Note: the PDK is modified. The flow below ran on IHP SG13G2 with a modified .lib file, in which the cells' delays, pin capacitances and power were randomly rescaled. The results are therefore not those of the original IHP SG13G2. The other PDK files (.lef, .gds, wire RC) are unchanged.

<file path="config.mk">
export PLATFORM = ihp-sg13g2
export DESIGN_NAME = output_frame_ctrl
export DESIGN_NICKNAME = d
export VERILOG_FILES = /design/src/rtl/output_frame_ctrl.sv
export SDC_FILE = /design/constraint.sdc
export NUM_CORES = 1
export LEC_CHECK = 0
export BUFFER_PORTS_ARGS = -buffer_cell sg13g2_buf_4
export CAP_MARGIN = 20
export CORE_MARGIN = 30
export CORE_UTILIZATION = 57
export CTS_CLUSTER_DIAMETER = 80
export DETAILED_ROUTE_END_ITERATION = 10
export HOLD_SLACK_MARGIN = 0.12
export LIB_FILES = /design/modified/sg13g2_stdcell_typ_1p20V_25C.lib
export PLACE_DENSITY = 0.91
export SLEW_MARGIN = 10
export SYNTH_ARGS = -nofsm -noshare
export SYNTH_HDL_FRONTEND = slang
export SYNTH_SLANG_ARGS = --single-unit
</file>
<file path="constraint.sdc">
create_clock -name sClk -period 2.7 [get_ports sClk]
set_clock_uncertainty 0.15 [all_clocks]
set_input_delay 0.27 -clock sClk [delete_from_list [all_inputs] [get_ports sClk]]
set_output_delay 0.27 -clock sClk [all_outputs]
set_load 0.01 [all_outputs]
</file>
<file path="src/rtl/output_frame_ctrl.sv">
// output_frame_ctrl: buffers L/R result pairs and frames each pair out to the serializers on frame sync.
module output_frame_ctrl #(
    parameter int WORD_BITS = 40,
    parameter int DEPTH     = 2,
    parameter int CNT_W     = 16
) (
    input  logic                 sClk,
    input  logic                 start_n,
    input  logic [WORD_BITS-1:0] result_L,
    input  logic [WORD_BITS-1:0] result_R,
    input  logic                 result_valid,
    output logic                 result_ready,
    input  logic                 frame,
    output logic                 ser_en,
    output logic [WORD_BITS-1:0] ser_data_L,
    output logic [WORD_BITS-1:0] ser_data_R,
    output logic                 out_ready,
    output logic [CNT_W-1:0]     words_sent,
    output logic                 overflow,
    output logic                 underrun,
    output logic                 sync_err
);
    localparam int PW = $clog2(DEPTH);
    localparam int BW = $clog2(WORD_BITS);
    typedef enum logic {IDLE, SEND} state_t;
    state_t state, state_nx;
    logic [WORD_BITS-1:0] mem_l [DEPTH];
    logic [WORD_BITS-1:0] mem_r [DEPTH];
    logic [PW-1:0] wr_ptr, rd_ptr;
    logic [PW:0] count;
    logic [BW-1:0] bit_cnt;
    logic full, push, last, start;
    always_comb begin
        full     = count == (PW+1)'(DEPTH);
        push     = result_valid && !full;
        last     = state == SEND && bit_cnt == BW'(WORD_BITS-1);
        start    = state == IDLE && frame && count != '0;
        state_nx = start ? SEND : last ? IDLE : state;
        ser_en   = state == SEND;
    end
    assign result_ready = !full;
    always_ff @(posedge sClk) begin
        if (push) begin
            mem_l[wr_ptr] <= result_L;
            mem_r[wr_ptr] <= result_R;
        end
    end
    always_ff @(posedge sClk) begin
        if (!start_n) begin
            state      <= IDLE;
            bit_cnt    <= '0;
            wr_ptr     <= '0;
            rd_ptr     <= '0;
            count      <= '0;
            ser_data_L <= '0;
            ser_data_R <= '0;
            out_ready  <= 1'b0;
            words_sent <= '0;
            overflow   <= 1'b0;
            underrun   <= 1'b0;
            sync_err   <= 1'b0;
        end else begin
            state     <= state_nx;
            out_ready <= ser_en;
            bit_cnt   <= (start || last) ? '0 : ser_en ? bit_cnt + 1'b1 : bit_cnt;
            wr_ptr    <= push ? wr_ptr + 1'b1 : wr_ptr;
            rd_ptr    <= last ? rd_ptr + 1'b1 : rd_ptr;
            count     <= count + (PW+1)'(push) - (PW+1)'(last);
            if (start) begin
                ser_data_L <= mem_l[rd_ptr];
                ser_data_R <= mem_r[rd_ptr];
            end
            words_sent <= last ? words_sent + 1'b1 : words_sent;
            // a push refused for fullness counts as overflow even when a pop retires in the same cycle
            if (result_valid && full) overflow <= 1'b1;
            if (state == IDLE && frame && count == '0) underrun <= 1'b1;
            if (state == SEND && frame) sync_err <= 1'b1;
        end
    end
endmodule

</file>
<file path="ihp-sg13g2_excerpts/config.mk">
# Excerpt of ihp-sg13g2/config.mk
# The design's config.mk overrides what is set with ?=.
export DONT_USE_CELLS += \
sg13g2_lgcp_1 \
sg13g2_sighold \
sg13g2_slgcp_1 \
sg13g2_dfrbp_2
export IO_PLACER_V ?= Metal2
export IO_PLACER_H ?= Metal3
export MIN_ROUTING_LAYER    ?= Metal2
export MAX_ROUTING_LAYER    ?= Metal5
</file>
<file path="ihp-sg13g2_excerpts/tech.lef">
# Excerpt of ihp-sg13g2/lef/sg13g2_tech.lef
LAYER Metal1
  TYPE ROUTING ;
  DIRECTION HORIZONTAL ;
  PITCH 0.42 ;
  WIDTH 0.16 ;
END Metal1
LAYER Metal2
  TYPE ROUTING ;
  DIRECTION VERTICAL ;
  PITCH 0.48 ;
  WIDTH 0.20 ;
END Metal2
LAYER Metal3
  TYPE ROUTING ;
  DIRECTION HORIZONTAL ;
  PITCH 0.42 ;
  WIDTH 0.20 ;
END Metal3
LAYER Metal4
  TYPE ROUTING ;
  DIRECTION VERTICAL ;
  PITCH 0.48 ;
  WIDTH 0.20 ;
END Metal4
LAYER Metal5
  TYPE ROUTING ;
  DIRECTION HORIZONTAL ;
  PITCH 0.42 ;
  WIDTH 0.20 ;
END Metal5
# Excerpt of ihp-sg13g2/lef/sg13g2_stdcell.lef
SITE CoreSite
  CLASS CORE ;
  SIZE 0.48 BY 3.78 ;
END CoreSite
</file>
<file path="ihp-sg13g2_excerpts/setRC.tcl">
# Excerpt of ihp-sg13g2/setRC.tcl
# Resistance in kohm and capacitance in pF, per um of wire. Final timing uses extracted values instead.
set_layer_rc -layer Metal2 -resistance 2.53519E-03 -capacitance 1.69121E-04
set_layer_rc -layer Metal3 -resistance 1.54329E-03 -capacitance 1.82832E-04
set_layer_rc -layer Metal4 -resistance 6.31424E-04 -capacitance 1.66454E-04
set_layer_rc -layer Metal5 -resistance 6.84051E-04 -capacitance 8.57431E-05
set_wire_rc -signal -resistance 2.07259E-03 -capacitance 1.73072E-04
set_wire_rc -clock -resistance 2.48603E-03 -capacitance 1.44812E-04
</file>
<file path="ihp-sg13g2_excerpts/modified/cells.lib">
/* modified .lib: these are not the original PDK's values */
/* Excerpt of the modified library that the flow read. It holds, for a selection of cell families,
   the type with the most total area after synthesis of the first run. Some cells of the worst setup
   path after synthesis of the first run are included. Some of that path's arcs have their delay
   table, with only the index points near the path's slews and loads. Where several tables fit an
   arc's edges, the slowest sets its delay; tables that set no delay on this path are left out.
   Further tables are examples, with their first few index points only. Other cells, attributes and
   tables are omitted. */
/* /design/modified/sg13g2_stdcell_typ_1p20V_25C.lib (modified) */
library (sg13g2_stdcell_typ_1p20V_25C) {
  delay_model : table_lookup;
  capacitive_load_unit (1,pf);
  leakage_power_unit : "1pW";
  time_unit : "1ns";
  voltage_unit : "1V";
  nom_voltage : 1.2;
  power_lut_template (POWER_7x7ds1) {
    variable_1 : input_transition_time;
    variable_2 : total_output_net_capacitance;
  }
  lu_table_template (TIMING_DELAY_7x7ds1) {
    variable_1 : input_net_transition;
    variable_2 : total_output_net_capacitance;
  }
  power_lut_template (passive_POWER_7x1ds1) {
    variable_1 : input_transition_time;
  }
  cell (sg13g2_a21oi_1) {
    area : 9.072;
    cell_leakage_power : 183.163;
    pin (Y) {
      direction : "output";
      function : "!((A1*A2)+B1)";
      timing () {
        related_pin : "A1";
        timing_sense : negative_unate;
        timing_type : combinational;
        cell_rise (TIMING_DELAY_7x7ds1) {
          index_1 ("0.0186, 0.0966");
          index_2 ("0.001, 0.0234, 0.039");
          values ( \
            "0.0591069, 0.225166, 0.338607", \
            "0.0915362, 0.266064, 0.38004" \
          );
        }
      }
      internal_power () {
        related_pin : "B1";
        rise_power (POWER_7x7ds1) {
          index_1 ("0.0186, 0.0966, 0.174");
          index_2 ("0.001, 0.0234, 0.039");
          values ( \
            "0.00132287, 0.00158681, 0.00156246", \
            "0.0012878, 0.00144001, 0.00146834", \
            "0.00137864, 0.00139485, 0.00142995" \
          );
        }
      }
    }
    pin (A1) {
      direction : "input";
      capacitance : 0.0029235;
      rise_capacitance : 0.00289634;
      fall_capacitance : 0.00295066;
    }
    pin (A2) {
      direction : "input";
      capacitance : 0.00295801;
      rise_capacitance : 0.00300295;
      fall_capacitance : 0.00291307;
    }
    pin (B1) {
      direction : "input";
      capacitance : 0.00279194;
      rise_capacitance : 0.00286034;
      fall_capacitance : 0.00272356;
    }
  }
  cell (sg13g2_and2_1) {
    area : 9.072;
    cell_leakage_power : 123.849;
    pin (X) {
      direction : "output";
      function : "(A*B)";
    }
    pin (A) {
      direction : "input";
      capacitance : 0.00251713;
      rise_capacitance : 0.00251893;
      fall_capacitance : 0.00251533;
    }
    pin (B) {
      direction : "input";
      capacitance : 0.00251076;
      rise_capacitance : 0.0025636;
      fall_capacitance : 0.00245791;
    }
  }
  cell (sg13g2_and4_1) {
    area : 14.5152;
    pin (X) {
      direction : "output";
      function : "(A*B*C*D)";
      timing () {
        related_pin : "A";
        timing_sense : positive_unate;
        timing_type : combinational;
        cell_rise (TIMING_DELAY_7x7ds1) {
          index_1 ("0.0186, 0.0966, 0.174");
          index_2 ("0.001, 0.0234, 0.039");
          values ( \
            "0.176364, 0.304808, 0.375438", \
            "0.222983, 0.35249, 0.422995", \
            "0.261059, 0.391987, 0.462962" \
          );
        }
      }
    }
    pin (A) {
      direction : "input";
      capacitance : 0.00234607;
      rise_capacitance : 0.00233284;
      fall_capacitance : 0.00235931;
    }
    pin (B) {
      direction : "input";
      capacitance : 0.00247083;
      rise_capacitance : 0.00250496;
      fall_capacitance : 0.0024367;
    }
    pin (C) {
      direction : "input";
      capacitance : 0.00246628;
      rise_capacitance : 0.00250962;
      fall_capacitance : 0.00242294;
    }
    pin (D) {
      direction : "input";
      capacitance : 0.00247416;
      rise_capacitance : 0.00252685;
      fall_capacitance : 0.00242146;
    }
  }
  cell (sg13g2_buf_1) {
    area : 7.2576;
    cell_leakage_power : 175.404;
    pin (X) {
      direction : "output";
      function : "A";
    }
    pin (A) {
      direction : "input";
      capacitance : 0.00201442;
      rise_capacitance : 0.00204053;
      fall_capacitance : 0.0019883;
    }
  }
  cell (sg13g2_buf_16) {
    area : 45.36;
    pin (X) {
      direction : "output";
      function : "A";
      timing () {
        related_pin : "A";
        timing_sense : positive_unate;
        timing_type : combinational;
        cell_fall (TIMING_DELAY_7x7ds1) {
          index_1 ("0.0186, 0.0966");
          index_2 ("0.001, 0.3744");
          values ( \
            "0.0858471, 0.176202", \
            "0.136214, 0.228328" \
          );
        }
      }
    }
    pin (A) {
      direction : "input";
      capacitance : 0.0151744;
      rise_capacitance : 0.0154289;
      fall_capacitance : 0.01492;
    }
  }
  cell (sg13g2_buf_4) {
    area : 14.5152;
    pin (X) {
      direction : "output";
      function : "A";
      timing () {
        related_pin : "A";
        timing_sense : positive_unate;
        timing_type : combinational;
        cell_fall (TIMING_DELAY_7x7ds1) {
          index_1 ("0.0966, 0.174");
          index_2 ("0.001, 0.0936, 0.156");
          values ( \
            "0.135789, 0.224475, 0.27285", \
            "0.169354, 0.260877, 0.309208" \
          );
        }
      }
    }
    pin (A) {
      direction : "input";
      capacitance : 0.00329491;
      rise_capacitance : 0.00343469;
      fall_capacitance : 0.00315515;
    }
  }
  cell (sg13g2_dfrbpq_1) {
    area : 48.9888;
    cell_leakage_power : 403.308;
    pin (Q) {
      direction : "output";
      function : "IQ";
      timing () {
        related_pin : "CLK";
        timing_sense : non_unate;
        timing_type : rising_edge;
        cell_rise (TIMING_DELAY_7x7ds1) {
          index_1 ("0.0186, 0.0966, 0.174");
          index_2 ("0.001, 0.0234, 0.039");
          values ( \
            "0.293867, 0.416525, 0.497959", \
            "0.3645, 0.48824, 0.569892", \
            "0.412758, 0.53627, 0.617901" \
          );
        }
      }
    }
    pin (CLK) {
      direction : "input";
      capacitance : 0.00216035;
      rise_capacitance : 0.00231609;
      fall_capacitance : 0.00197865;
      internal_power () {
        rise_power (passive_POWER_7x1ds1) {
          index_1 ("0.0186, 0.0966, 0.174");
          values ( \
            "0.0086165, 0.00831519, 0.00833578" \
          );
        }
      }
    }
    pin (D) {
      direction : "input";
      capacitance : 0.0011073;
      rise_capacitance : 0.00109943;
      fall_capacitance : 0.00111518;
    }
    pin (RESET_B) {
      direction : "input";
      capacitance : 0.00396759;
      rise_capacitance : 0.00397534;
      fall_capacitance : 0.00396114;
    }
    ff (IQ,IQN) {
      clear : "RESET_B'";
      clocked_on : "CLK";
      next_state : "D";
    }
  }
  cell (sg13g2_inv_1) {
    area : 5.4432;
    cell_leakage_power : 85.0543;
    pin (Y) {
      direction : "output";
      function : "!(A)";
      timing () {
        related_pin : "A";
        timing_sense : negative_unate;
        timing_type : combinational;
        cell_rise (TIMING_DELAY_7x7ds1) {
          index_1 ("0.0186, 0.0966");
          index_2 ("0.001, 0.0234, 0.039");
          values ( \
            "0.0232381, 0.0959335, 0.144795", \
            "0.0450117, 0.143938, 0.194746" \
          );
        }
      }
    }
    pin (A) {
      direction : "input";
      capacitance : 0.00278143;
      rise_capacitance : 0.00283162;
      fall_capacitance : 0.00273124;
    }
  }
  cell (sg13g2_mux2_1) {
    area : 18.144;
    cell_leakage_power : 290.68;
    pin (X) {
      direction : "output";
      function : "(!S*A0)+(S*A1)";
      timing () {
        related_pin : "S";
        timing_sense : negative_unate;
        timing_type : combinational;
        when : "(A0 * !A1)";
        cell_fall (TIMING_DELAY_7x7ds1) {
          index_1 ("0.0186, 0.0966, 0.174, 0.3294");
          index_2 ("0.001, 0.0234");
          values ( \
            "0.169101, 0.249714", \
            "0.20983, 0.290356", \
            "0.235785, 0.316167", \
            "0.273014, 0.353511" \
          );
        }
      }
      internal_power () {
        related_pin : "S";
        rise_power (POWER_7x7ds1) {
          index_1 ("0.0186, 0.0966, 0.174");
          index_2 ("0.001, 0.0234, 0.039");
          values ( \
            "0.00608144, 0.00633644, 0.00635486", \
            "0.00602024, 0.00626231, 0.00630144", \
            "0.00599933, 0.00619397, 0.00623524" \
          );
        }
      }
    }
    pin (A0) {
      direction : "input";
      capacitance : 0.00211322;
      rise_capacitance : 0.00214549;
      fall_capacitance : 0.00208094;
    }
    pin (A1) {
      direction : "input";
      capacitance : 0.0021923;
      rise_capacitance : 0.00222444;
      fall_capacitance : 0.00216016;
    }
    pin (S) {
      direction : "input";
      capacitance : 0.00383824;
      rise_capacitance : 0.00387341;
      fall_capacitance : 0.00380306;
    }
  }
  cell (sg13g2_nand4_1) {
    area : 10.8864;
    cell_leakage_power : 151.093;
    pin (Y) {
      direction : "output";
      function : "!(A*B*C*D)";
      timing () {
        related_pin : "B";
        timing_sense : negative_unate;
        timing_type : combinational;
        cell_fall (TIMING_DELAY_7x7ds1) {
          index_1 ("0.0186, 0.0966");
          index_2 ("0.001, 0.0234");
          values ( \
            "0.106835, 0.373797", \
            "0.145657, 0.421837" \
          );
        }
      }
    }
    pin (A) {
      direction : "input";
      capacitance : 0.00269877;
      rise_capacitance : 0.00272832;
      fall_capacitance : 0.00266921;
    }
    pin (B) {
      direction : "input";
      capacitance : 0.00282972;
      rise_capacitance : 0.00292056;
      fall_capacitance : 0.00273887;
    }
    pin (C) {
      direction : "input";
      capacitance : 0.00284733;
      rise_capacitance : 0.00295011;
      fall_capacitance : 0.00274454;
    }
    pin (D) {
      direction : "input";
      capacitance : 0.00281938;
      rise_capacitance : 0.00293399;
      fall_capacitance : 0.00270477;
    }
  }
  cell (sg13g2_nor3_1) {
    area : 9.072;
    cell_leakage_power : 90.3299;
    pin (Y) {
      direction : "output";
      function : "!(A+B+C)";
    }
    pin (A) {
      direction : "input";
      capacitance : 0.0030712;
      rise_capacitance : 0.00302953;
      fall_capacitance : 0.00311286;
    }
    pin (B) {
      direction : "input";
      capacitance : 0.00308271;
      rise_capacitance : 0.0030729;
      fall_capacitance : 0.00309252;
    }
    pin (C) {
      direction : "input";
      capacitance : 0.00295674;
      rise_capacitance : 0.0030357;
      fall_capacitance : 0.00287777;
    }
  }
  cell (sg13g2_nor3_2) {
    area : 16.3296;
    pin (Y) {
      direction : "output";
      function : "!(A+B+C)";
      timing () {
        related_pin : "A";
        timing_sense : negative_unate;
        timing_type : combinational;
        cell_rise (TIMING_DELAY_7x7ds1) {
          index_1 ("0.0186, 0.0966, 0.174");
          index_2 ("0.001, 0.0468, 0.078");
          values ( \
            "0.0879737, 0.345886, 0.518905", \
            "0.119562, 0.380357, 0.554002", \
            "0.138317, 0.407746, 0.581441" \
          );
        }
      }
    }
    pin (A) {
      direction : "input";
      capacitance : 0.00587488;
      rise_capacitance : 0.00580779;
      fall_capacitance : 0.00594198;
    }
    pin (B) {
      direction : "input";
      capacitance : 0.00586684;
      rise_capacitance : 0.00586515;
      fall_capacitance : 0.00586851;
    }
    pin (C) {
      direction : "input";
      capacitance : 0.00568329;
      rise_capacitance : 0.00585801;
      fall_capacitance : 0.00550855;
    }
  }
  cell (sg13g2_o21ai_1) {
    area : 9.072;
    cell_leakage_power : 106.378;
    pin (Y) {
      direction : "output";
      function : "!((A1+A2)*B1)";
      timing () {
        related_pin : "A1";
        timing_sense : negative_unate;
        timing_type : combinational;
        cell_rise (TIMING_DELAY_7x7ds1) {
          index_1 ("0.0186, 0.0966, 0.174");
          index_2 ("0.001, 0.0234");
          values ( \
            "0.138362, 0.462908", \
            "0.197371, 0.529986", \
            "0.23574, 0.587394" \
          );
        }
      }
    }
    pin (A1) {
      direction : "input";
      capacitance : 0.00232637;
      rise_capacitance : 0.00239028;
      fall_capacitance : 0.00226245;
    }
    pin (A2) {
      direction : "input";
      capacitance : 0.00230501;
      rise_capacitance : 0.002434;
      fall_capacitance : 0.00217603;
    }
    pin (B1) {
      direction : "input";
      capacitance : 0.00221464;
      rise_capacitance : 0.00227674;
      fall_capacitance : 0.00215255;
    }
  }
  cell (sg13g2_or3_1) {
    area : 12.7008;
    cell_leakage_power : 146.308;
    pin (X) {
      direction : "output";
      function : "(A+B+C)";
      timing () {
        related_pin : "A";
        timing_sense : positive_unate;
        timing_type : combinational;
        cell_rise (TIMING_DELAY_7x7ds1) {
          index_1 ("0.0186, 0.0966, 0.174");
          index_2 ("0.001, 0.0234, 0.039");
          values ( \
            "0.0994169, 0.203583, 0.270897", \
            "0.162381, 0.267155, 0.334406", \
            "0.205188, 0.311644, 0.378837" \
          );
        }
      }
    }
    pin (A) {
      direction : "input";
      capacitance : 0.00212727;
      rise_capacitance : 0.00213594;
      fall_capacitance : 0.0021186;
    }
    pin (B) {
      direction : "input";
      capacitance : 0.00207266;
      rise_capacitance : 0.00210279;
      fall_capacitance : 0.00204252;
    }
    pin (C) {
      direction : "input";
      capacitance : 0.00197053;
      rise_capacitance : 0.0020495;
      fall_capacitance : 0.00189156;
    }
  }
  cell (sg13g2_tiehi) {
    area : 7.2576;
    cell_leakage_power : 54.5821;
    pin (L_HI) {
      direction : "output";
      function : "1";
    }
  }
  cell (sg13g2_xor2_1) {
    area : 14.5152;
    cell_leakage_power : 251.351;
    pin (X) {
      direction : "output";
      function : "(A^B)";
      timing () {
        related_pin : "A";
        timing_sense : non_unate;
        timing_type : combinational;
        cell_rise (TIMING_DELAY_7x7ds1) {
          index_1 ("0.0186, 0.0966, 0.174");
          index_2 ("0.001, 0.0234");
          values ( \
            "0.0763441, 0.247867", \
            "0.113541, 0.290897", \
            "0.136305, 0.327119" \
          );
        }
      }
    }
    pin (A) {
      direction : "input";
      capacitance : 0.00545801;
      rise_capacitance : 0.00552297;
      fall_capacitance : 0.00539304;
    }
    pin (B) {
      direction : "input";
      capacitance : 0.00487883;
      rise_capacitance : 0.00495593;
      fall_capacitance : 0.00480173;
    }
  }
}
</file>
Results with the modified .lib:
# ---- The excerpt's cells in the synthesized netlist of the first run
# cell count area_um2
set synth_cells_by_type {}
lappend synth_cells_by_type {dfrbpq_1 271 13276.0}
lappend synth_cells_by_type {mux2_1 165 2993.8}
lappend synth_cells_by_type {a21oi_1 97 880.0}
lappend synth_cells_by_type {and2_1 86 780.2}
lappend synth_cells_by_type {nor3_1 84 762.0}
lappend synth_cells_by_type {buf_1 38 275.8}
lappend synth_cells_by_type {buf_4 12 174.2}
lappend synth_cells_by_type {or3_1 8 101.6}
lappend synth_cells_by_type {o21ai_1 11 99.8}
lappend synth_cells_by_type {buf_16 2 90.7}
lappend synth_cells_by_type {nand4_1 8 87.1}
lappend synth_cells_by_type {xor2_1 6 87.1}
lappend synth_cells_by_type {nor3_2 2 32.7}
lappend synth_cells_by_type {and4_1 2 29.0}
lappend synth_cells_by_type {inv_1 5 27.2}
lappend synth_cells_by_type {tiehi 1 7.3}
lappend synth_cells_by_type {{types not in the excerpt (13)} 243 2131.9}
lappend synth_cells_by_type {total 1041 21836.3}

# ---- Slew, load and delay along the worst setup path after synthesis of the first run
# No wires, ideal clock.
dict set report synth_path_start {
  path_kind {flip-flop to flip-flop}
  launch_clk_at_ns 0.0000
}
# cell arc edges input_transition_ns load_pF cell_delay_ns t_out_ns
set synth_arcs {}
lappend synth_arcs {dfrbpq_1 {CLK to Q} {rise to rise} 0.0000 0.0254 0.4100 0.4100}
lappend synth_arcs {buf_16 {A to X} {rise to rise} 0.2092 0.0273 0.1789 0.5889}
lappend synth_arcs {and4_1 {A to X} {rise to rise} 0.0408 0.0078 0.2284 0.8174}
lappend synth_arcs {buf_8 {A to X} {rise to rise} 0.0894 0.0172 0.1314 0.9488}
lappend synth_arcs {nand4_1 {B to Y} {rise to fall} 0.0346 0.0032 0.1407 1.0894}
lappend synth_arcs {buf_4 {A to X} {fall to fall} 0.1227 0.0409 0.1857 1.2751}
lappend synth_arcs {buf_16 {A to X} {fall to fall} 0.0657 0.0324 0.1240 1.3991}
lappend synth_arcs {nor3_2 {A to Y} {fall to rise} 0.0321 0.0039 0.1097 1.5087}
lappend synth_arcs {mux2_1 {S to X} {rise to fall} 0.1017 0.0011 0.2119 1.7207}
dict set report synth_path_end {
  arrival_ns 1.7207
  required_ns 2.3167
  setup_slack_ns 0.5960
}

Results with the modified .lib:
==> run summary, run 1 <==
Power Density: 322 mW/mm^2
YS warnings: 1
Post-synthesis simple-gate area fraction: 16.2%
#FFs+latches synth: 271
Placeable Area: 0.0377 sq mm
Cell taking the most area after synthesis: dfrbpq_1
Initial antenna violation count: 0
Nets: 1,746
Clock transition at path regs: 0.03 ns
Max Cap Viol: 0
Final Cycle Share: 89.5%
Slew headroom: 82.5%
Xor and xnor fraction of the mapped netlist area: 0.665%
Row count: 51
Clock sink count: 271
Hold Vio Cnt, Final: 0
Post-Syn Area: 0.0218 sq mm
Detailed Route WL: 46,700 microns
Top-count cell post-synth: dfrbpq_1
CTS Root Buffer Type: buf_8
Hold WC Path Type: register to register
Setup violations, final: 0
Compound-Gate Fraction of Synth Area: 4.49%
Mux cell area share after synthesis: 13.7%
Initial DRT Pass Iterations: 5
Max Buffers Root-to-Sink: 3
Cell count after synthesis: 1,041
Top FF cell, synth: dfrbpq_1
Util after Layout: 79.8%
Largest net degree at the start of global routing: 9
Peak VDD IR: 5930 uV
Worst reg2reg setup slack: 0.30 ns
Post-synth top cells: dfrbpq_1, mux2_1, nor2_1
DP Wirelength: 33,400 microns
P_int: 7840 uW
Pins over their fanout limit: 0
WP data required: 2.63 ns
Total GRT Usage: 9.35%
Worst-margin pin slew: 0.439 ns
Setup Crit Path Kind: input pin to register
DR iter-0 viols: 522
Post-CTS setup buffers: 0
H-tree depth: 3
Routed vias/inst: 5.45
Inserted Clock Buffers: 44
Minimum clock period: 2.42 ns
Number of global-route vias before repair: 9,435
DIE AREA: 0.0654 sq mm
Initial core utilization: 58.0%
CP max FO: 8
CP endpoint kind: register
Number of port buffers: 185
Largest family of logic cells by synthesized area: simple AND/OR/NAND/NOR gates
Status: finished, final reports clean
RSZ-0062 raised after global routing: no
Worst Path Arrival: 2.34 ns
Register area share after synthesis: 60.8%
CTS tree: done
Chip Width: 256 microns
Share of layout cells above drive strength 1: 15.7%
IO Count: 186
Total grt overflow: 0
Largest cells by area after synthesis: dfrbpq_1, mux2_1, a21oi_1
Clock power share: 34.0%
Leak pwr: 0.840 uW
Routed Antenna Nets: 0
DRC: 0
Register share of total power: 54.6%
Area growth, synth to finish: 37.7%
First-pass GRT wire length: 70,600 microns
Antenna cell count: 0
Fillers: 1,280
Logic gate share of total power: 11.3%
Die height: 256 microns
Fmax: 414 MHz
Post-synth cell types: 29
Vias: 9,097
Critical Path Start Type: input pin
P_sw: 1830 uW
Sw frac: 19.0%
Setup TNS: 0 ns
Tap Count: 0
Clock Latency Late Sink: 0.43 ns
Final Wtd Congestion: 0.561
Yosys top cell area share: 60.8%
Avg Inst Size Synth: 21.0 sq um
Wire per inst: 28.0 microns
Final Max Slew Viols: 0
## repair_timing
item                      CTS  global route
hold buffers               83             0
gates resized for setup     0             0
hold endpoints to repair  171             0
## power by group through the flow
stage               clock, uW  sequential [uW]  combinational [uW]
floorplan                   0             5220                 620
global route             3450             5340                1210
CTS                      3300             5280                1070
global placement            0             5280                 930
detailed placement          0             5310                 976
finish                   3290             5280                1100
## final cells by class
| class | instances | area (sq um) | share of cell area, % |
|---|---|---|---|
| Multi-Input combinational cell | 681 | 7650 | 25.4 |
| Sequential cell | 271 | 13300 | 44.2 |
| Clock inverter | 1 | 7.26 | 0.0241 |
| Inverter | 6 | 34.5 | 0.115 |
| Tie cell | 271 | 1970 | 6.54 |
| Timing Repair Buffer | 387 | 5050 | 16.8 |
| Clock buffer | 52 | 2080 | 6.93 |
## layout by cell type (no fill, tap or decap), drive strengths merged, types with 3 or more instances in the layout
master / count
nand3: 6
nor3: 86
and3: 4
dfrbpq: 271
or3: 8
nor2: 102
xnor2: 4
buf: 356
a21oi: 97
o21ai: 11
nand2b: 3
dlygate4sd3: 83
inv: 7
xor2: 6
nand4: 8
mux2: 165
nand2: 7
tiehi: 271
and2: 86
nor2b: 83
## flip-flops by register name (all words and copies together), names as in the netlist
signal and count:
mem_l 80, rd_ptr 1, ser_en 1, wr_ptr 1
sync_err 1, ser_data_R 40, words_sent 16, ser_data_L 40
underrun 1, out_ready 1, count 2, bit_cnt 6
mem_r 80, overflow 1
## metal layers
metal	vias to the layer above	wire length (microns)	global-route usage (%)
Metal5	-	0	0
Metal4	0	1380	0.244
Metal3	206	17800	12.8
Metal2	4157	27500	25.7
Metal1	4734	-	-
## worst max-delay path: stages
cell and delay (ns):
dlygate4sd3_1 0.48, buf_4 0.13, nor2b_1 0.17, nor2b_1 0.29, buf_8 0.20, buf_1 0.25, buf_1 0.23, nor2_1 0.08
nor3_1 0.23
## path summary, 6_finish.rpt
check | startpoint | to | cells past startpoint
setup / recovery | frame | ser_data_L[25] | 9
hold / removal | sync_err | sync_err | 2
setup reg to reg | ser_en | ser_data_L[25] | 7
hold reg to reg | sync_err | sync_err | 2
## through the flow
step                      power, uW  cells  hold WS [ns]  setup slack [ns]  instance area (sq um)
after global placement         6210   1533         0.343             0.462                  26600
after detailed placement       6290   1533         0.352             0.382                  26600
final                          9670   1669         0.364             0.285                  30100
after floorplan                5840   1311         0.308             0.596                  23800
after CTS                      9650   1669         0.368             0.362                  30100
after global routing          10000   1669         0.398             0.133                  30100
## cell families after synthesis
kind of cell    count (synthesis)
mux                           165
compound gates                108
flops                         271
other cells                     1
buf+inv                        88
simple gates                  398
xor+xnor                       10
Note: power is estimated with default switching activity, not from simulation.
==> run 2: changes to the inputs <==
Settings changed: CAP_MARGIN 20 to default, CORE_UTILIZATION 57 to 60, PLACE_DENSITY 0.91 to 0.95.
Clock period 2.7 ns to 2.8 ns, I/O delays scaled along.
Results with the modified .lib:
==> run 2 against run 1 <==
  * Global-route usage up 1.3 points
  * Critical path depth unchanged
  * Sequential cell count did not move
  * Register-to-register slack got worse by 0.04 ns
  * Die area is 3.8% lower
  * First-iteration DRC count is 15% higher
  * Largest cell class unchanged
  * Sequential power is 3% lower
  * Clock-buffer cell count fell by 2
  * Non-clock buffer count decreased by 8
  * Clock power down 4%
  * Highest routed layer is now Metal5
==> run summary, run 2 (synthesized netlist as in run 1, its figures left out) <==
Status: finished, final reports clean
Metal2 wire length: 29,600 microns (+7.9%)
Clock sink count: 271 (unchanged)
DR iter-0 viols: 598 (+15%)
Pins over their fanout limit: 0 (unchanged)
Number of global-route vias before repair: 9,747 (+3.3%)
DIE AREA: 0.0629 sq mm (-3.8%)
Total GRT Usage: 10.6% (+1.3 points)
Nets: 1,737 (-0.52%)
Final Instance Count excl. Fillers: 1,658 (-0.66%)
Total grt overflow: 0 (unchanged)
Routed Antenna Nets: 0 (unchanged)
Area growth, synth to finish: 36.8%
Fillers: 1,097 (-14%)
Chip Width: 251 microns (-1.9%)
Worst reg-to-reg path cell count: 5 (-2)
Clock Latency Late Sink: 0.43 ns (about the same)
Max Cap Viol: 0 (unchanged)
Most frequent cells in the layout: dfrbpq_1, tiehi, buf_4
Worst Setup Slack, final: 0.198 ns (-0.0872 ns)
Worst setup path startpoint: frame
Row count: 50 (-2.0%)
Initial DRT Pass Iterations: 5 (unchanged)
Hold Vio Cnt, Final: 0 (unchanged)
Hold WC Path Type: register to register
Tap Count: 0 (unchanged)
Worst reg2reg setup slack: 0.26 ns (-0.04 ns)
Setup violations, final: 0 (unchanged)
Slew headroom: 79.6% (-2.9 points)
Initial core utilization: 60.8% (+2.8 points)
Post-CTS setup buffers: 0 (unchanged)
Number of port buffers: 185 (unchanged)
Leak pwr: 0.753 uW (-10%)
Worst-margin pin slew: 0.511 ns (+0.0728 ns)
DRC: 0 (unchanged)
Fmax: 384 MHz
Setup TNS: 0 ns (unchanged)
Routed vias/inst: 5.68 (+4.3%)
Largest net degree at the start of global routing: 9 (unchanged)
CTS Root Buffer Type: buf_8
Power Density: 312 mW/mm^2 (-2.9%)
IO Count: 186 (unchanged)
Inserted Clock Buffers: 43 (-2.3%)
Overall power: 9330 uW (-3.5%)
Final Cycle Share: 92.9%
DP Cell Count: 1,525 (-0.52%)
Placeable Area: 0.0359 sq mm (-4.6%)
CTS tree: done
Peak VDD IR: 5080 uV (-14%)
Initial antenna violation count: 0 (unchanged)
Minimum clock period: 2.60 ns
Critical Path Start Type: input pin
First-pass GRT wire length: 75,900 microns (+7.5%)
Clock transition at path regs: 0.04 ns (about the same)
Max Buffers Root-to-Sink: 3 (unchanged)
Die height: 251 microns (-1.9%)
Final Max Slew Viols: 0 (unchanged)
Hold_ws: 0.372 ns (+0.00863 ns)
CP max FO: 8 (unchanged)
Dpl ws: 0.413 ns (+0.0304 ns)
Vias: 9,423 (+3.6%)
Largest regs: mem_l x80, mem_r x80
H-tree depth: 3 (unchanged)
Worst setup path end: ser_data_R[19]
DR WL Metal3: 18,700 microns (+4.8%)
Reg-to-reg endpoint: words_sent[10]
Wire per inst: 30.7 microns (+10%)
Worst Path Arrival: 2.56 ns (+0.22 ns)
Antenna cell count: 0 (unchanged)
RR Startpoint: bit_cnt[0]
Share of layout cells above drive strength 1: 15.1% (-0.56 points)
Detailed Route WL: 51,000 microns (+9.3%)
Setup Crit Path Kind: input pin to register
WP data required: 2.76 ns (+0.13 ns)
Final Wtd Congestion: 0.530 (-5.5%)
CP endpoint kind: register
RSZ-0062 raised after global routing: no
DR WL Metal4: 2680 microns (+94%)
DP Wirelength: 34,200 microns (+2.4%)
[run 2: changes by cell type in the layout (fill, tap and decap cells not counted)]
cell,delta
buf_2,-4
buf_1,+1
buf_8,-7
nor3_1,-1
nor3_2,+1
inv_2,-1
[run 2: cell type report]
| class | instances | area, sq um | area share, % |
|---|---|---|---|
| clock buffers | 50 | 2040 | 6.81 |
| multi-input cells | 681 | 7650 | 25.6 |
| inverters | 6 | 34.5 | 0.115 |
| repair buffers | 379 | 4910 | 16.4 |
| flip-flops and latches | 271 | 13300 | 44.4 |
| tie cells | 271 | 1970 | 6.58 |
[run 2: worst min-delay path by stage]
| stage | from | endpoint | slack (ns) | depth (start not counted) |
|---|---|---|---|---|
| after floorplan | result_L[0] | mem_l[0][0] | 0.32 | 1 |
| after global placement | sync_err | sync_err | 0.34 | 2 |
| after detailed placement | underrun | underrun | 0.36 | 2 |
| after CTS | underrun | underrun | 0.38 | 2 |
| after global routing | mem_l[0][24] | mem_l[0][24] | 0.39 | 1 |
| final | underrun | underrun | 0.37 | 2 |
[run 2: metrics by stage]
stage / cell area [sq um] / utilization (%)
after global routing: 29900 / 83.2
after detailed placement: 26500 / 73.7
after global placement: 26500 / 73.7
final: 29900 / 83.2
after floorplan: 23800 / -
after CTS: 29900 / 83.1
[run 2: per-layer routing]
| layer | track usage (%) | vias to the layer above | share of wire (%) |
|---|---|---|---|
| Metal3 | 13.8 | 305 | 37 |
| Metal5 | 0 | - | 0.0059 |
| Metal1 | - | 4713 | - |
| Metal4 | 0.769 | 2 | 5.3 |
| Metal2 | 29.7 | 4403 | 58 |
[run 2: report_power, final]
| part | internal, uW | switching [uW] |
|---|---|---|
| sequential | 4830 | 277 |
| clock | 2090 | 1050 |
| combinational | 574 | 502 |
[run 2: critical path, cell delays in order]
cell and delay [ns]:
dlygate4sd3_1 0.49, buf_4 0.14, nor2b_1 0.18, nor2b_1 0.25, buf_2 0.27, buf_1 0.30, buf_1 0.31, nor2_1 0.11
nor3_1 0.22
[run 2: repair_timing]
item / in CTS / in global routing
hold buffers: 83 / 0
endpoints found under the hold margin: 166 / 0
gates resized for setup: 0 / 1
setup endpoints to repair: 0 / 1
==> run 3: changes to the inputs <==
Settings changed: CORE_UTILIZATION 60 to 50, CTS_BUF_LIST from default to sg13g2_buf_8, PLACE_DENSITY 0.95 to 0.82.
Results with the modified .lib:
==> run 3 against run 2 <==
  * Combinational power decreased by 6%
  * Total power decreased by 13%
  * Sequential power decreased by 1%
  * Critical path depth decreased by 3
  * Sequential share of layout area increased by 1.2 points
  * First-iteration DRC count decreased by 45%
  * Global-route usage decreased by 2.8 points
  * Clock power decreased by 36%
  * Critical path type is now register to register
==> run summary, run 3 (synthesized netlist as in run 1, its figures left out) <==
Hold WC Path Type: register to register
Area growth, synth to finish: 33.2%
Peak VDD IR: 3150 uV (-38%)
Hold_sp: underrun
RR Startpoint: bit_cnt[0]
CTS Root Buffer Type: buf_8
Slew headroom: 81.2% (+1.6 points)
Util after Layout: 67.2% (-16 points)
Setup violations, final: 0 (unchanged)
Chip Width: 269 microns (+7.3%)
Tap Count: 0 (unchanged)
Final Max Slew Viols: 0 (unchanged)
Total grt overflow: 0 (unchanged)
Row count: 55 (+10%)
Max Buffers Root-to-Sink: 3 (unchanged)
Initial DRT Pass Iterations: 4 (-1)
Fillers: 1,956 (+78%)
First-pass GRT wire length: 66,600 microns (-12%)
Die height: 269 microns (+7.3%)
Routed vias/inst: 5.15 (-9.4%)
Worst Path Arrival: 2.51 ns (-0.05 ns)
CTS tree: done
Setup TNS: 0 ns (unchanged)
Number of global-route vias before repair: 9,439 (-3.2%)
Minimum clock period: 2.52 ns (-0.0834 ns)
H-tree depth: 3 (unchanged)
Vias: 8,587 (-8.9%)
Initial core utilization: 50.4% (-10 points)
Antenna cell count: 0 (unchanged)
Most frequent cells in the layout: dfrbpq_1, tiehi, buf_4
Clock transition at path regs: 0.04 ns (about the same)
Number of port buffers: 185 (unchanged)
Pins over their fanout limit: 0 (unchanged)
Leak pwr: 1.15 uW (+52%)
Hold Path Depth: 2 (unchanged)
Detailed Route WL: 43,000 microns (-16%)
Metal2 wire length: 24,700 microns (-17%)
Largest regs: mem_l x80, mem_r x80
Final Wtd Congestion: 0.547 (+3.2%)
Worst-margin pin slew: 0.471 ns (-0.0408 ns)
WHS Endpoint: underrun
Final Cycle Share: 90.0% (-3.0 points)
DRC: 0 (unchanged)
Sequential cell area: 0.0133 sq mm (unchanged)
CP endpoint kind: register
Status: finished, final reports clean
DIE AREA: 0.0724 sq mm (+15%)
Power Density: 279 mW/mm^2 (-11%)
Reg-to-reg endpoint: words_sent[4]
Setup Crit Path Kind: register to register
Placeable Area: 0.0433 sq mm (+21%)
Max Cap Viol: 0 (unchanged)
Wire per inst: 25.8 microns (-16%)
Worst reg-to-reg path cell count: 6 (+1)
DP Wirelength: 32,700 microns (-4.2%)
DR WL Metal4: 575 microns (-79%)
DR WL Metal3: 17,700 microns (-5.4%)
Clock Latency Late Sink: 0.40 ns (-0.03 ns)
Critical Path Start Type: register
Inserted Clock Buffers: 44 (+2.3%)
CP max FO: 8 (unchanged)
WP data required: 2.79 ns (+0.03 ns)
Area of the multi-input gates: 0.00765 sq mm (about the same)
RSZ-0062 raised after global routing: no
Initial antenna violation count: 0 (unchanged)
Total GRT Usage: 7.83% (-2.8 points)
Nets: 1,744 (+0.40%)
Fmax: 397 MHz (+3.3%)
Post-CTS Resized: 0 (unchanged)
DR iter-0 viols: 327 (-45%)
Hold Vio Cnt, Final: 0 (unchanged)
Worst reg2reg setup slack: 0.28 ns (+0.02 ns)
Largest net degree at the start of global routing: 9 (unchanged)
Clock sink count: 271 (unchanged)
Routed Antenna Nets: 0 (unchanged)
Share of layout cells above drive strength 1: 15.1% (-0.022 points)
IO Count: 186 (unchanged)
-- run 3: timing repair --
action | CTS | global route
setup buffers | 0 | 0
endpoints found under the hold margin | 163 | 0
hold buffers | 83 | 0
-- run 3: layout make-up --
type,count,share of cell area (%)
clock inverters,4,0.0998
tie cells,271,6.76
inverters,6,0.119
clock buffers,49,3.97
flip-flops and latches,271,45.6
repair buffers,385,17.1
multi-input cells,681,26.3
-- run 3: worst max path at each step --
stage	startpoint	to	slack, ns	cells past startpoint
2_1_floorplan	ser_en	words_sent[13]	0.70	8
3_3_place_gp	bit_cnt[0]	words_sent[5]	0.41	6
3_5_place_dp	bit_cnt[0]	words_sent[5]	0.33	6
4_1_cts	bit_cnt[0]	words_sent[4]	0.31	6
5_1_grt	bit_cnt[0]	words_sent[4]	0.13	6
6_report	bit_cnt[0]	words_sent[4]	0.28	6
-- run 3: metal layers --
metal / up-vias / share of wire (%) / global-route usage, %
Metal1: 4732 / - / -
Metal3: 87 / 41 / 11.7
Metal4: 0 / 1.3 / 0.0832
Metal2: 3768 / 58 / 20.5
Metal5: - / 0 / 0
-- run 3: through the flow --
step / instance area (sq um) / power (uW) / instances / setup slack (ns) / hold slack [ns]
after floorplan: 23800 / 5630 / 1311 / 0.696 / 0.318
after detailed placement: 26600 / 6060 / 1531 / 0.330 / 0.348
after global routing: 29100 / 8470 / 1667 / 0.128 / 0.406
after global placement: 26600 / 6000 / 1531 / 0.412 / 0.344
final: 29100 / 8120 / 1667 / 0.281 / 0.369
after CTS: 29100 / 8150 / 1667 / 0.312 / 0.376
-- run 3: where the power goes --
| part | switching (uW) | total (uW) | internal [uW] |
|---|---|---|---|
| combinational | 442 | 1020 | 580 |
| clock | 858 | 2030 | 1170 |
| sequential | 241 | 5060 | 4820 |
| total | 1540 | 8120 | 6570 |
-- run 3: worst max-delay path: stages, from the launching register on --
cell	delay (ns)
dfrbpq_1	0.43
and4_1	0.42
nand4_1	0.40
buf_1	0.25
buf_1	0.21
o21ai_1	0.27
a21oi_1	0.14
